File: src/rtl/dsp_pkg.sv
// Shared encodings and helpers for the DSP issue sequencer.
package dsp_pkg;

  localparam int unsigned RES_LAT_MAX = 3;
  localparam int unsigned CNT_W       = 2;

  typedef enum logic [1:0] {
    MODE_HALF = 2'd0,
    MODE_A9   = 2'd1,
    MODE_FULL = 2'd2,
    MODE_ILL  = 2'd3
  } mode_e;

  typedef enum logic [1:0] {
    S_IDLE  = 2'd0,
    S_ISSUE = 2'd1,
    S_WAIT  = 2'd2,
    S_HOLD  = 2'd3
  } state_e;

  // Number of issue beats the datapath needs for a mode; illegal mode issues as one beat.
  function automatic logic [2:0] beats_for_mode(input logic [1:0] mode);
    case (mode)
      MODE_A9:   beats_for_mode = 3'd2;
      MODE_FULL: beats_for_mode = 3'd4;
      default:   beats_for_mode = 3'd1;
    endcase
  endfunction

endpackage

File: src/rtl/dsp_issue_sequencer_if.sv
// Request and result handshakes between a requester and the issue sequencer.
interface dsp_issue_sequencer_if #(
  parameter int unsigned N = 16,
  parameter int unsigned M = 16
);
  logic             req_valid;
  logic             req_ready;
  logic [1:0]       req_mode;
  logic [N-1:0]     req_a;
  logic [M-1:0]     req_b;
  logic [N+M-1:0]   req_c;
  logic             req_mac;
  logic [1:0]       req_shift;
  logic             res_valid;
  logic             res_ready;
  logic [N+M-1:0]   res_data;
  logic             res_err;

  modport master (
    output req_valid, req_mode, req_a, req_b, req_c, req_mac, req_shift, res_ready,
    input  req_ready, res_valid, res_data, res_err
  );

  modport slave (
    input  req_valid, req_mode, req_a, req_b, req_c, req_mac, req_shift, res_ready,
    output req_ready, res_valid, res_data, res_err
  );
endinterface

File: src/rtl/dsp_issue_sequencer.sv
// Issues one request to the MAC datapath for the mode's beat count and holds the result.
module dsp_issue_sequencer
  import dsp_pkg::*;
#(
  parameter int unsigned N       = 16,
  parameter int unsigned M       = 16,
  parameter int unsigned RES_LAT = 0
) (
  input  logic                 clk,
  input  logic                 reset_n,
  dsp_issue_sequencer_if.slave bus,
  output logic                 dsp_start,
  output logic                 dsp_mac,
  output logic [1:0]           dsp_mode,
  output logic [1:0]           dsp_barrel_shifter,
  output logic [N-1:0]         dsp_aa,
  output logic [M-1:0]         dsp_bb,
  output logic [N+M-1:0]       dsp_cc,
  input  logic [N+M-1:0]       dsp_out,
  output logic                 busy
);

  localparam int unsigned W = N + M;
  localparam logic HAS_WAIT = (RES_LAT != 0);
  localparam logic [CNT_W-1:0] WAIT_LOAD = (RES_LAT != 0) ? CNT_W'(RES_LAT - 1) : '0;

  state_e           state_q, state_d;
  logic [CNT_W-1:0] cnt_q;
  logic [N-1:0]     a_q;
  logic [M-1:0]     b_q;
  logic [W-1:0]     c_q;
  logic [W-1:0]     res_q;
  logic [1:0]       mode_q;
  logic [1:0]       shift_q;
  logic             mac_q;
  logic             start_q;
  logic             err_q;
  logic             accept;
  logic             capture;

  assign accept  = (state_q == S_IDLE) && bus.req_valid;
  assign capture = (state_d == S_HOLD) && (state_q != S_HOLD);

  // State register.
  always_ff @(posedge clk or negedge reset_n) begin
    if (!reset_n) state_q <= S_IDLE;
    else          state_q <= state_d;
  end

  // Next-state decode; the beat/latency counter reaching zero ends ISSUE and WAIT.
  always_comb begin
    state_d = state_q;
    case (state_q)
      S_IDLE:  if (bus.req_valid) state_d = S_ISSUE;
      S_ISSUE: if (cnt_q == '0)   state_d = HAS_WAIT ? S_WAIT : S_HOLD;
      S_WAIT:  if (cnt_q == '0)   state_d = S_HOLD;
      S_HOLD:  if (bus.res_ready) state_d = S_IDLE;
      default: state_d = S_IDLE;
    endcase
  end

  // Operand capture, shared down-counter and result register.
  always_ff @(posedge clk or negedge reset_n) begin
    if (!reset_n) begin
      cnt_q   <= '0;
      a_q     <= '0;
      b_q     <= '0;
      c_q     <= '0;
      res_q   <= '0;
      mode_q  <= '0;
      shift_q <= '0;
      mac_q   <= 1'b0;
      start_q <= 1'b0;
      err_q   <= 1'b0;
    end else begin
      if (accept) begin
        a_q     <= bus.req_a;
        b_q     <= bus.req_b;
        c_q     <= bus.req_c;
        mac_q   <= bus.req_mac;
        shift_q <= bus.req_shift;
        mode_q  <= (bus.req_mode == MODE_ILL) ? 2'(MODE_HALF) : bus.req_mode;
        err_q   <= (bus.req_mode == MODE_ILL);
        start_q <= 1'b1;
        cnt_q   <= CNT_W'(beats_for_mode(bus.req_mode) - 3'd1);
      end else if (state_q == S_ISSUE) begin
        start_q <= 1'b0;
        cnt_q   <= (cnt_q == '0) ? WAIT_LOAD : cnt_q - CNT_W'(1);
      end else if (state_q == S_WAIT && cnt_q != '0) begin
        cnt_q <= cnt_q - CNT_W'(1);
      end
      if (capture) res_q <= dsp_out;
    end
  end

  // Output decode; datapath pins carry operands only while ISSUE/WAIT.
  always_comb begin
    bus.req_ready      = 1'b0;
    bus.res_valid      = 1'b0;
    busy               = (state_q != S_IDLE);
    dsp_start          = 1'b0;
    dsp_mode           = '0;
    dsp_aa             = '0;
    dsp_bb             = '0;
    dsp_cc             = '0;
    dsp_mac            = mac_q;
    dsp_barrel_shifter = shift_q;
    case (state_q)
      S_IDLE: bus.req_ready = 1'b1;
      S_ISSUE, S_WAIT: begin
        dsp_start = start_q && (state_q == S_ISSUE);
        dsp_mode  = mode_q;
        dsp_aa    = a_q;
        dsp_bb    = b_q;
        dsp_cc    = c_q;
      end
      S_HOLD: bus.res_valid = 1'b1;
      default: ;
    endcase
  end

  assign bus.res_data = res_q;
  assign bus.res_err  = err_q;

endmodule

File: src/flat_wrapper.sv
// flat-port wrapper written by rule: the top's interface ports become plain ports
module dsp_issue_sequencer_flat import dsp_pkg::*;
#(
  parameter int unsigned N       = 16,
  parameter int unsigned M       = 16,
  parameter int unsigned RES_LAT = 0
)
  (clk, reset_n, dsp_start, dsp_mac, dsp_mode, dsp_barrel_shifter, dsp_aa, dsp_bb, dsp_cc, dsp_out, busy, bus_req_valid, bus_req_mode, bus_req_a, bus_req_b, bus_req_c, bus_req_mac, bus_req_shift, bus_res_ready, bus_req_ready, bus_res_valid, bus_res_data, bus_res_err);
  dsp_issue_sequencer_if #(.N(N), .M(M)) bus_i ();
  input  logic clk;
  input  logic reset_n;
  output logic dsp_start;
  output logic dsp_mac;
  output logic [1:0] dsp_mode;
  output logic [1:0] dsp_barrel_shifter;
  output logic [N-1:0] dsp_aa;
  output logic [M-1:0] dsp_bb;
  output logic [N+M-1:0] dsp_cc;
  input  logic [N+M-1:0] dsp_out;
  output logic busy;
  input wire logic [$bits(bus_i.req_valid)-1:0] bus_req_valid;
  input wire logic [$bits(bus_i.req_mode)-1:0] bus_req_mode;
  input wire logic [$bits(bus_i.req_a)-1:0] bus_req_a;
  input wire logic [$bits(bus_i.req_b)-1:0] bus_req_b;
  input wire logic [$bits(bus_i.req_c)-1:0] bus_req_c;
  input wire logic [$bits(bus_i.req_mac)-1:0] bus_req_mac;
  input wire logic [$bits(bus_i.req_shift)-1:0] bus_req_shift;
  input wire logic [$bits(bus_i.res_ready)-1:0] bus_res_ready;
  output wire logic [$bits(bus_i.req_ready)-1:0] bus_req_ready;
  output wire logic [$bits(bus_i.res_valid)-1:0] bus_res_valid;
  output wire logic [$bits(bus_i.res_data)-1:0] bus_res_data;
  output wire logic [$bits(bus_i.res_err)-1:0] bus_res_err;
  assign bus_i.req_valid = bus_req_valid;
  assign bus_i.req_mode = bus_req_mode;
  assign bus_i.req_a = bus_req_a;
  assign bus_i.req_b = bus_req_b;
  assign bus_i.req_c = bus_req_c;
  assign bus_i.req_mac = bus_req_mac;
  assign bus_i.req_shift = bus_req_shift;
  assign bus_i.res_ready = bus_res_ready;
  assign bus_req_ready = bus_i.req_ready;
  assign bus_res_valid = bus_i.res_valid;
  assign bus_res_data = bus_i.res_data;
  assign bus_res_err = bus_i.res_err;
  dsp_issue_sequencer #(.N(N), .M(M), .RES_LAT(RES_LAT)) u_core (.clk(clk), .reset_n(reset_n), .bus(bus_i), .dsp_start(dsp_start), .dsp_mac(dsp_mac), .dsp_mode(dsp_mode), .dsp_barrel_shifter(dsp_barrel_shifter), .dsp_aa(dsp_aa), .dsp_bb(dsp_bb), .dsp_cc(dsp_cc), .dsp_out(dsp_out), .busy(busy));
endmodule
File: config.mk
export PLATFORM = ihp-sg13g2
export DESIGN_NAME = dsp_issue_sequencer_flat
export DESIGN_NICKNAME = d
export VERILOG_FILES = /design/src/rtl/dsp_pkg.sv /design/src/rtl/dsp_issue_sequencer_if.sv /design/src/rtl/dsp_issue_sequencer.sv /design/src/flat_wrapper.sv
export SDC_FILE = /design/constraint.sdc
export NUM_CORES = 1
export LEC_CHECK = 0
export CORE_UTILIZATION = 55
export DETAILED_ROUTE_END_ITERATION = 7
export DONT_BUFFER_PORTS = 1
export PLACE_DENSITY = 0.77
export SKIP_CTS_REPAIR_TIMING = 1
export SLEW_MARGIN = 10
export SYNTH_ARGS = -nofsm -noshare
export SYNTH_HDL_FRONTEND = slang
export SYNTH_SLANG_ARGS = --single-unit
File: constraint.sdc
create_clock -name clk -period 1 [get_ports clk]
set_input_delay 0 -clock clk [delete_from_list [all_inputs] [get_ports clk]]
set_output_delay 0 -clock clk [all_outputs]
set_load 0.02 [all_outputs]
# Word-level counts from Yosys, hierarchy flattened

Index checks and enable logic that the tools add are counted.

Add/sub/neg operators: 2
Reduce and logical (&&, ||, !) cells: 11
Eq/ne operators: 8
Mux-type cells: 20

Operators with widths:

| cell                                              | count |
|---|---|
| two-way mux 16 bit                                | 2 |
| two-way mux 32 bit                                | 1 |
| two-way mux 2 bit                                 | 10 |
| == test 2 bit (second input constant)             | 5 |
| one-hot mux 2 bit (3 select lines)                | 1 |
| nonzero test 2 bit                                | 3 |
| two-way mux 1 bit                                 | 5 |
| == test 2 x 1 -> 1 bit (second input constant)    | 2 |
| logical AND 1 bit                                 | 4 |
| zero test 2 bit                                   | 2 |
| one-hot mux 2 bit (2 select lines)                | 1 |
| subtractor 2 x 1 -> 2 bit (second input constant) | 2 |
| nonzero test 3 bit                                | 1 |
| inequality test 2 bit (second input constant)     | 1 |
| OR reduction 2 bit                                | 1 |

Flip-flop bits (word level): 107
Logic and storage cells: 52
Output and inout bits: 106
Bits of input ports: 105

# Logic depth before layout (Yosys ltp)

Gate-level depths: netlist of the first run.

Word-level depth: 5
Depth in mapped cells: 6
Depth with buffers taken out: 3

# Worst setup path after synthesis of the first run

No wires, ideal clock.

Path kind: register to register
Start point: reg u_core.state_q[1]
End point: reg u_core.shift_q[0] (netlist: u_core.dsp_barrel_shifter[0])
Library setup time: 122 ps
Path slack: -196 ps
Data required time: 878 ps
Path buffers: 3
Data arrival time: 1,074 ps
Cell stages (with the launch flop): 7
Cell sequence: dfrbpq_1 > buf_4 > nor2_1 > and2_1 > buf_2 > buf_2 > mux2_1

Longest elaborated chain between the ends: 2

RTL lines:

| item                     | line                      | source |
|---|---|---|
| start: declaration       | dsp_issue_sequencer.sv:27 | `state_e state_q, state_d;` |
| start signal: assignment | dsp_issue_sequencer.sv:47 | `else state_q <= state_d;` |
| zero test 2 bit          | dsp_issue_sequencer.sv:41 | `assign accept = (state_q == S_IDLE) && bus.req_valid;` |
| logical AND 1 bit        | dsp_issue_sequencer.sv:41 |  |
| end signal: assignment   | dsp_issue_sequencer.sv:81 | `shift_q <= bus.req_shift;` |
| end: declaration         | dsp_issue_sequencer.sv:34 | `logic [1:0] shift_q;` |

Every way passes these cells.
A chain may end at the register's enable or synchronous reset.

# Worst setup path in the final report of the first run

Start point: reg u_core.state_q[0]
End point: out dsp_bb[9]

Longest elaborated chain between the ends: 3

RTL lines:

| item                                                    | line                       | source |
|---|---|---|
| == test 2 bit or == test 2 x 1 -> 1 bit (tied branches) | dsp_issue_sequencer.sv:108 | `case (state_q)` |
| OR reduction 2 bit (no line) (*)                        | --                         |  |
| two-way mux 16 bit (*)                                  | dsp_issue_sequencer.sv:108 |  |
| end: declaration                                        | flat_wrapper.sv:17         | `output logic [M-1:0] dsp_bb;` |

Every way passes the cells marked *; elsewhere a longest branch is shown, timed or not.

==> impl_metrics.csv, run 1 <==
group,metric,value,unit
status,status,"complete, but fails checks",
status,violations,"negative hold slack, max-fanout violations, negative setup slack",
pwr,power_frac_seq,0.506,
global_routing,metal3_usage,0.123,
setup_path,cp_max_fo,7,
layout,final.fill_count,443,
timing,holdWs,-0.230,ns
global_routing,grt-busiest-layer,"Metal2",
die,start_util,0.573,
layout,diodes,0,
timing,setup_viol,67,
pwr,pwr_density_cell,1760,mW/mm²
pwr,leakage,324,nW
clock_network,path_clk_slew,0.04,ns
die,die-height,157,µm
place,place_ws,-0.0281,ns
drt,drt-metal2-wl,10800,µm
global_routing,antenna_found_initial,0,
setup_path,endpoint_kind,"output pin",
clock_network,insertion_delay,0.33,ns
pwr,power.internal,0.0144,W
pwr,p_sw,0.00546,W
timing,tightest_slew,0.185,ns
setup_path,startpoint_type,"register",
clock_network,cts_buffers,17,
synthesis,ys_seq_elements,107,
synthesis,syn_area_per_cell,24.9,µm²
die,coreArea,0.0142,mm²
drt,dr.pass1.iters,4,
drt,viasPerCell,6.24,
drt,wl_metal3,6800,µm
global_routing,use_metal4,0,
pwr,p_clk_frac,0.111,
drt,wl_metal4,652,µm
timing,fin_crit_sh,1.14,
global_routing,grt_usage,0.0830,
global_routing,grt_max_degree,108,
drt,wirelength,18300,µm
place,hpwl,12100,µm
synthesis,synth_warnings,1,
layout,final_layout_size_suffix_gt1_frac,0.251,
global_routing,grt_pass1_vias,2724,
pwr,swShare,0.275,
timing,clock.fmax,875,MHz
drt,drtIter0Drc,190,
place,placed_cell_area,0.00842,mm²
clock_network,clock_sinks,107,
timing,drv_fanout,1,
die,ios,211,
layout,nets,584,
synthesis,seq_area_frac_synth,0.643,
clock_network,cts_buffer_depth,2,
place,place.port_buffers,0,
clock_network,clock-root-buffer,"buf_4",
drt,vias,3009,
synthesis,syn_inst,327,
die,dieArea,0.0246,mm²
die,die_w,157,µm
pwr,ir_worst_vdd,27.7,mV
timing,rsz0062_at_grt,"true",
timing,setup_ws,-0.143,ns
drt,wl_per_cell,37.9,µm
flow_run,maxCapViolCount,0,
timing,hold_viol_final,112,
timing,fin_crit,1.14,ns
drt,drc,0,
synthesis,syn-cell-area,0.00816,mm²
layout,areaGrowthSynthToFinish,38.4,%
timing,slew_viol_final,0,
global_routing,grt_pass1_wl,21900,µm
global_routing,overflow,0,
setup_path,cp.required,1.00,ns
timing,relSlewSlack,0.926,
clock_network,h-tree-depth,4,
min_path,hold_class,"in2async",
place,gp_congestion,0.561,
die,std_cell_rows,31,
setup_path,worstSetupPathType,"reg2out",
setup_path,worst_ep_arrival_time,1.14,ns
die,taps,0,
global_routing,grt_util_metal2,0.220,
layout,design_area,0.0113,mm²
synthesis,synth_cell_types,19,
timing,clock_skew,0.00350,ns
synthesis,synth_fp_nets,432,
clock_network,cts_tree,"built",
pwr,pwr-share-comb,0.383,
drt,antenna_left,0,
-- routing by layer --
metal | vias up | part of all wire
Metal2 | 1433 | 0.59
Metal1 | 1508 | -
Metal3 | 68 | 0.37
Metal5 | - | 0
Metal4 | 0 | 0.036
-- per-stage QoR --
stage	total power (W)	hold WS, ns	TNS, ns	cells	utilization
after floorplan	0.0142	0.0970	-0.0786	327	-
after global placement	0.0156	0.118	0	344	0.592
after detailed placement	0.0157	0.119	-0.468	344	0.592
after CTS	0.0180	-0.237	-20.84	366	0.621
after global routing	0.0207	-0.242	-14.73	482	0.793
final	0.0198	-0.230	-7.35	482	0.793
-- worst max-delay path: stages (launching register included) --
cell and delay (ns):
dfrbpq_2 0.20, xor2_1 0.17, buf_8 0.15, buf_8 0.09, buf_8 0.07, and2_2 0.13
-- synth_stat cells --
master	n	area [µm²]
dfrbpq_1	107	5240
nand2_1	2	14.5
nand4_1	1	10.9
buf_4	2	29.0
a22oi_1	2	21.7
and2_1	69	626
nor4_1	1	10.9
nor2b_1	3	27.2
nor2_1	4	29.0
xor2_1	1	14.5
inv_1	7	38.1
buf_2	11	99.8
a21o_1	2	25.4
mux2_1	102	1850
o21ai_1	2	18.1
a21oi_1	1	9.07
buf_1	7	50.8
nand2b_1	1	9.07
a221oi_1	2	29.0
-- flip-flops by register name (all words and copies together), names as in the netlist --
| name | flops |
|---|---|
| u_core.bus.res_data | 32 |
| u_core.state_q | 2 |
| u_core.c_q | 32 |
| u_core.bus.res_err | 1 |
| u_core.a_q | 16 |
| u_core.dsp_mac | 1 |
| u_core.cnt_q | 2 |
| u_core.b_q | 16 |
| u_core.start_q | 1 |
| u_core.mode_q | 2 |
| u_core.dsp_barrel_shifter | 2 |
-- power groups by stage --
stage          combinational (W)  sequential (W)  clock (W)
2_1_floorplan            0.00452         0.00967          0
3_3_place_gp             0.00559          0.0100          0
3_5_place_dp             0.00571          0.0100          0
4_1_cts                  0.00571         0.00999    0.00226
5_1_grt                  0.00806          0.0102    0.00241
6_report                 0.00760          0.0100    0.00221
-- final cells by class --
cell class | instances | area, µm² | share of cell area
Timing Repair Buffer | 153 | 2770 | 0.246
Sequential cell | 107 | 5250 | 0.465
Inverter | 7 | 39.9 | 0.00354
Clock inverter | 5 | 27.2 | 0.00241
Multi-Input combinational cell | 193 | 2810 | 0.249
Clock buffer | 17 | 392 | 0.0347
-- final timing paths --
path / startpoint / endpoint / slack, ns / depth (start not counted)
worst max-delay path: u_core.state_q[0] / dsp_bb[9] / -0.14 / 5
worst min register to register: u_core.b_q[5] / u_core.b_q[5] / 0.32 / 1
worst min-delay path: reset_n / u_core.a_q[12] / -0.23 / 0
worst max register to register: u_core.state_q[1] / u_core.a_q[11] / 0 / 7
max in group asynchronous: reset_n / u_core.c_q[4] / 1.13 / 0
min in group clk: bus_req_mode[1] / u_core.bus.res_err / -0.22 / 2
-- cell usage in the layout, fill, tap and decap left out, types with 3 or more instances in the layout --
master         instances
buf_1                 13
and2_1                 9
buf_2                  8
and2_2                60
nor2_1                 3
inv_1                 11
buf_16                12
buf_4                  5
dfrbpq_1             105
dlygate4sd3_1        101
mux2_1               102
buf_8                 31
-- cell families after synthesis --
family	after synthesis	share of synthesized area
compound gates	9	0.0127
flops	107	0.643
xor+xnor	1	0.00178
buf+inv	27	0.0267
simple gates	81	0.0892
mux	102	0.227
Note: power is estimated with default switching activity, not from simulation.
==> inputs of run 2 (changes only) <==
--- a/config.mk
+++ b/config.mk
@@ -6,9 +6,11 @@
 export NUM_CORES = 1
 export LEC_CHECK = 0
 export CORE_UTILIZATION = 55
+export CTS_CLUSTER_SIZE = 5
 export DETAILED_ROUTE_END_ITERATION = 7
 export DONT_BUFFER_PORTS = 1
-export PLACE_DENSITY = 0.77
+export PLACE_DENSITY = 0.74
+export SETUP_SLACK_MARGIN = 0.3
 export SKIP_CTS_REPAIR_TIMING = 1
 export SLEW_MARGIN = 10
 export SYNTH_ARGS = -nofsm -noshare
==> run 2 against run 1 <==
The run still ends with negative hold slack, max-fanout violations, negative setup slack unresolved. Cell area rose by 2.2%. Register-to-register slack lost 0.06 ns. Via count grew 0.86%. First-iteration DRC count decreased by 28%. Largest cell class unchanged. Largest power group unchanged.
==> impl_metrics.csv, run 2 (synthesis gave the netlist of run 1 again) <==
group,metric,value,unit
layout,nets,594,
timing,holdWs,-0.231,ns
clock_network,cts_buffers,17,
clock_network,path_clk_slew,0.04,ns
clock_network,clock-root-buffer,"buf_4",
setup_path,rr_worst_depth,6,
die,die-height,157,µm
min_path,hold_class,"in2async",
status,status,"complete, but fails checks",
status,violations,"negative hold slack, max-fanout violations, negative setup slack",
layout,layout_commonest_cell,"dfrbpq_1",
setup_path,endpoint_kind,"output pin",
clock_network,insertion_delay,0.33,ns
setup_path,cp_max_fo,6,
pwr,ir_worst_vdd,25.8,mV
timing,setup_viol,139,
clock_network,cts_tree,"built",
timing,clock.fmax,888,MHz
drt,drc,0,
pwr,leakage,313,nW
layout,most-common-layout-cells,"dfrbpq_1, mux2_1, dlygate4sd3_1",
drt,vias,3035,
layout,final_layout_size_suffix_gt1_frac,0.272,
place,place.port_buffers,0,
timing,drv_fanout,1,
die,start_util,0.573,
die,ios,211,
place,hpwl,12100,µm
die,coreArea,0.0142,mm²
timing,slew_viol_final,0,
drt,dr.pass1.iters,4,
timing,fin_crit_sh,1.13,
drt,wirelength,19200,µm
global_routing,grt_pass1_vias,2762,
setup_path,startpoint_type,"register",
die,die_w,157,µm
setup_path,cp.required,1.00,ns
clock_network,h-tree-depth,4,
global_routing,overflow,0,
timing,hold_viol_final,113,
timing,fin_crit,1.13,ns
die,dieArea,0.0246,mm²
die,taps,0,
layout,final_util,0.811,
layout,diodes,0,
drt,drtIter0Drc,136,
flow_run,maxCapViolCount,0,
setup_path,worst_ep_arrival_time,1.13,ns
clock_network,clock_sinks,107,
global_routing,grt_max_degree,108,
layout,areaGrowthSynthToFinish,41.5,%
layout,instances_no_fill,492,
timing,rsz0062_at_grt,"true",
timing,setup_ws,-0.126,ns
place,dp_cells,346,
drt,viasPerCell,6.17,
clock_network,cts_buffer_depth,2,
setup_path,worstSetupPathType,"reg2out",
timing,relSlewSlack,0.925,
global_routing,grt_pass1_wl,21700,µm
pwr,pwr_density_cell,1780,mW/mm²
timing,clock_skew,0.00471,ns
die,std_cell_rows,31,
drt,antenna_left,0,
global_routing,antenna_found_initial,0,
timing,tightest_slew,0.188,ns
global_routing,grt_usage,0.0807,
drt,wl_per_cell,38.9,µm
place,gp_congestion,0.569,
run 2: cell count changes in the layout (fill, tap and decap cells not counted):
cell     before  now
inv_4         0    1
buf_1        13   17
buf_4         5    2
nand2_2       0    1
inv_2         1    0
and2_2       60   66
nand2_1       2    1
buf_2         8    7
buf_16       12   13
buf_8        31   40
and2_1        9    3
run 2: worst max-delay path, cell delays in order, from the launching register on:
cell and delay, ns:
dfrbpq_2 0.20, xor2_1 0.16, buf_8 0.13, buf_8 0.08
buf_2 0.08, and2_2 0.14
run 2: final timing paths:
kind	start	endpoint	slack, ns
setup / recovery	u_core.state_q[0]	dsp_aa[6]	-0.13
setup reg to reg	u_core.state_q[0]	u_core.bus.res_data[12]	-0.06
hold / removal	reset_n	u_core.bus.res_data[18]	-0.23
hold reg to reg	u_core.start_q	u_core.start_q	0.28
min in group clk	bus_req_mode[0]	u_core.bus.res_err	-0.21
max in group asynchronous	reset_n	u_core.c_q[7]	1.17
run 2: cell type report:
class,count,area (µm²)
multi-input combinational,193,2830
fill,425,2690
sequential,107,5250
timing repair buffer,163,3010
inverter,7,43.5
clock inverter,5,27.2
clock buffer,17,392
run 2: per-layer routing:
| layer | vias to the layer above | GRT usage | wire length, µm |
|---|---|---|---|
| Metal2 | 1466 | 0.197 | 11400 |
| Metal5 | - | 0 | 0 |
| Metal3 | 44 | 0.133 | 7530 |
| Metal4 | 0 | 0 | 215 |
| Metal1 | 1525 | - | - |
run 2: report_power, final:
part / internal, W / total [W] / switching [W]
logic: 0.00488 / 0.00827 / 0.00339
clock network: 0.00122 / 0.00222 / 0.00100
registers: 0.00876 / 0.0100 / 0.00127
run 2: per-stage QoR:
stage               hold WS (ns)  setup TNS [ns]  worst slack [ns]  area (µm²)  power [W]
detailed placement         0.130         -0.0353           -0.0134        8550     0.0160
global placement           0.126               0            0.0299        8550     0.0159
finish                    -0.231           -7.96            -0.126       11500     0.0205
CTS                       -0.223          -19.50            -0.331        8970     0.0183
floorplan                 0.0970               0            0.0164        8480     0.0148
global route              -0.232          -18.26            -0.208       11500     0.0214
==> inputs of run 3 (changes only) <==
--- a/config.mk
+++ b/config.mk
@@ -5,6 +5,7 @@
 export SDC_FILE = /design/constraint.sdc
 export NUM_CORES = 1
 export LEC_CHECK = 0
+export ABC_AREA = 1
 export CORE_UTILIZATION = 55
 export CTS_CLUSTER_SIZE = 5
 export DETAILED_ROUTE_END_ITERATION = 7
==> run 3 against run 2 <==
The run still ends with negative hold slack, max-fanout violations, negative setup slack unresolved. Area after synthesis rose by 7.0%. Cell area up 13%. Synthesized cell count rose by 25%. Register-to-register slack got worse by 0.11 ns. Fmax decreased by 12%. Setup slack lost 0.15 ns. Cell count is 29% higher. Critical endpoint is now dsp_cc[1]. Largest cell class unchanged.
==> impl_metrics.csv, run 3 <==
group,metric,value,unit
die,dieArea,0.0259,mm²
timing,holdWs,-0.237,ns
clock_network,path_clk_slew,0.04,ns
synthesis,synth_warnings,1,
synthesis,synth_ff_type,"dfrbpq_1",
setup_path,worst_ep_arrival_time,1.28,ns
synthesis,syn_inst,409,
die,start_util,0.576,
global_routing,grt_pass1_wl,25100,µm
layout,areaGrowthSynthToFinish,49.2,%
status,violations,"negative hold slack, max-fanout violations, negative setup slack",
drt,wirelength,22800,µm
drt,wl_per_cell,35.8,µm
timing,fin_crit_sh,1.28,
synthesis,synth_commonest_cells,"dfrbpq_1, mux2_1, nor2b_1",
layout,final.fill_count,401,
timing,drv_fanout,1,
timing,setup_viol,125,
setup_path,rr_worst_depth,10,
clock_network,cts_buffers,17,
layout,diodes,0,
layout,design_area,0.0130,mm²
layout,layout_commonest_cell,"dfrbpq_1",
pwr,pwr_density_cell,1800,mW/mm²
timing,fin_tns_setup,-18.55,ns
timing,tightest_slew,0.189,ns
place,hpwl,13500,µm
synthesis,seq_area_frac_synth,0.601,
global_routing,overflow,0,
clock_network,clock_sinks,107,
min_path,hold_class,"in2async",
clock_network,h-tree-depth,4,
layout,final_layout_size_suffix_gt1_frac,0.390,
timing,fin_crit,1.28,ns
die,std_cell_rows,32,
timing,hold_viol_final,107,
global_routing,grt_pass1_vias,3287,
global_routing,grt_usage,0.0879,
setup_path,cp.required,1.00,ns
timing,slew_viol_final,0,
setup_path,endpoint_kind,"output pin",
layout,most-common-layout-cells,"dfrbpq_1, dlygate4sd3_1, nand2_2",
drt,drc,0,
timing,rsz0062_at_grt,"true",
die,die-height,161,µm
synthesis,synth_fp_nets,514,
flow_run,maxCapViolCount,0,
clock_network,clock-root-buffer,"buf_4",
global_routing,grt_max_degree,108,
synthesis,syn_area_per_cell,21.3,µm²
setup_path,cp_max_fo,8,
synthesis,yosysTopAreaCellShare,0.601,
synthesis,synth_top_area_cell,"dfrbpq_1",
clock_network,cts_buffer_depth,2,
setup_path,startpoint_type,"register",
synthesis,synth_area_leaders,"dfrbpq_1, mux2_1, nand2_2",
synthesis,post-synth-top-count-cell,"dfrbpq_1",
synthesis,syn-cell-area,0.00873,mm²
status,status,"complete, but fails checks",
setup_path,worstSetupPathType,"reg2out",
drt,antenna_left,0,
timing,clock.fmax,782,MHz
die,coreArea,0.0152,mm²
drt,viasPerCell,6.05,
place,placed_cell_area,0.00947,mm²
drt,vias,3848,
timing,clock_skew,0.00772,ns
synthesis,synth_cell_types,18,
layout,nets,728,
drt,dr.pass1.iters,4,
die,ios,211,
pwr,leakage,305,nW
place,gp_congestion,0.572,
clock_network,insertion_delay,0.34,ns
drt,drtIter0Drc,203,
die,die_w,161,µm
pwr,ir_worst_vdd,19.8,mV
clock_network,cts_tree,"built",
synthesis,ys_seq_elements,107,
place,place.port_buffers,0,
global_routing,antenna_found_initial,0,
timing,relSlewSlack,0.925,
die,taps,0,
timing,setup_ws,-0.279,ns
[run 3: changes by cell type after synthesis, moves of 3 or more]
cell     delta
buf_4       +6
nand3_1    +36
nand2_2    +62
buf_1       -5
o21ai_1     +5
nor2b_1    +63
mux2_1     -35
nand2_1    +15
and2_1     -69
buf_8       +4
inv_1       +3
[run 3: power by group]
part	switching, W	internal, W
sequential	0.00134	0.00879
combinational	0.00470	0.00619
clock	0.00108	0.00134
[run 3: logic make-up (layout without fill, tap and decap cells)]
logic type      Yosys count  count (layout)  synth area share
simple gates            190             190             0.206
flops                   107             107             0.601
mux                      67              67             0.139
compound gates            8               8           0.00873
buf+inv                  37             264            0.0451
[run 3: critical path, cell delays in order (launching register included)]
cell,delay (ns)
dfrbpq_2,0.21
inv_2,0.05
nor2_2,0.09
buf_2,0.09
nor2_2,0.05
buf_8,0.08
buf_16,0.08
buf_16,0.08
buf_16,0.08
nor2b_2,0.13
[run 3: final cells by class]
class                      count  area (µm²)  share of cell area
clock inverter                 5        27.2             0.00209
inverter                      12         102             0.00780
sequential                   107        5250               0.403
timing repair buffer         220        3840               0.295
clock buffer                  27         464              0.0357
multi-input combinational    265        3340               0.257
[run 3: through the flow]
stage                     worst slack, ns  std cells   util  power (W)
after floorplan                    0.0974        409      -     0.0155
after global placement             0.0262        470  0.625     0.0172
after detailed placement          -0.0558        470  0.625     0.0174
after CTS                          -0.350        502  0.657     0.0198
after global routing               -0.354        636  0.859     0.0243
final                              -0.279        636  0.859     0.0234
[run 3: per-layer routing]
| layer | vias to the layer above | global-route usage | wire (µm) |
|---|---|---|---|
| Metal4 | 2 | 0.00105 | 395 |
| Metal2 | 1909 | 0.216 | 13400 |
| Metal1 | 1877 | - | - |
| Metal3 | 60 | 0.143 | 8930 |
| Metal5 | - | 0 | 16 |
[run 3: path summary, 6_finish.rpt]
path                            slack, ns                      to               from
min in group clk                     0.08         u_core.cnt_q[1]      bus_req_valid
max in group asynchronous            1.18           u_core.a_q[3]            reset_n
worst max register to register      -0.17  u_core.bus.res_data[6]  u_core.state_q[0]
worst max-delay path                -0.28               dsp_cc[1]  u_core.state_q[1]
worst min register to register       0.31         u_core.cnt_q[1]    u_core.cnt_q[1]
worst min-delay path                -0.24          u_core.c_q[27]            reset_n
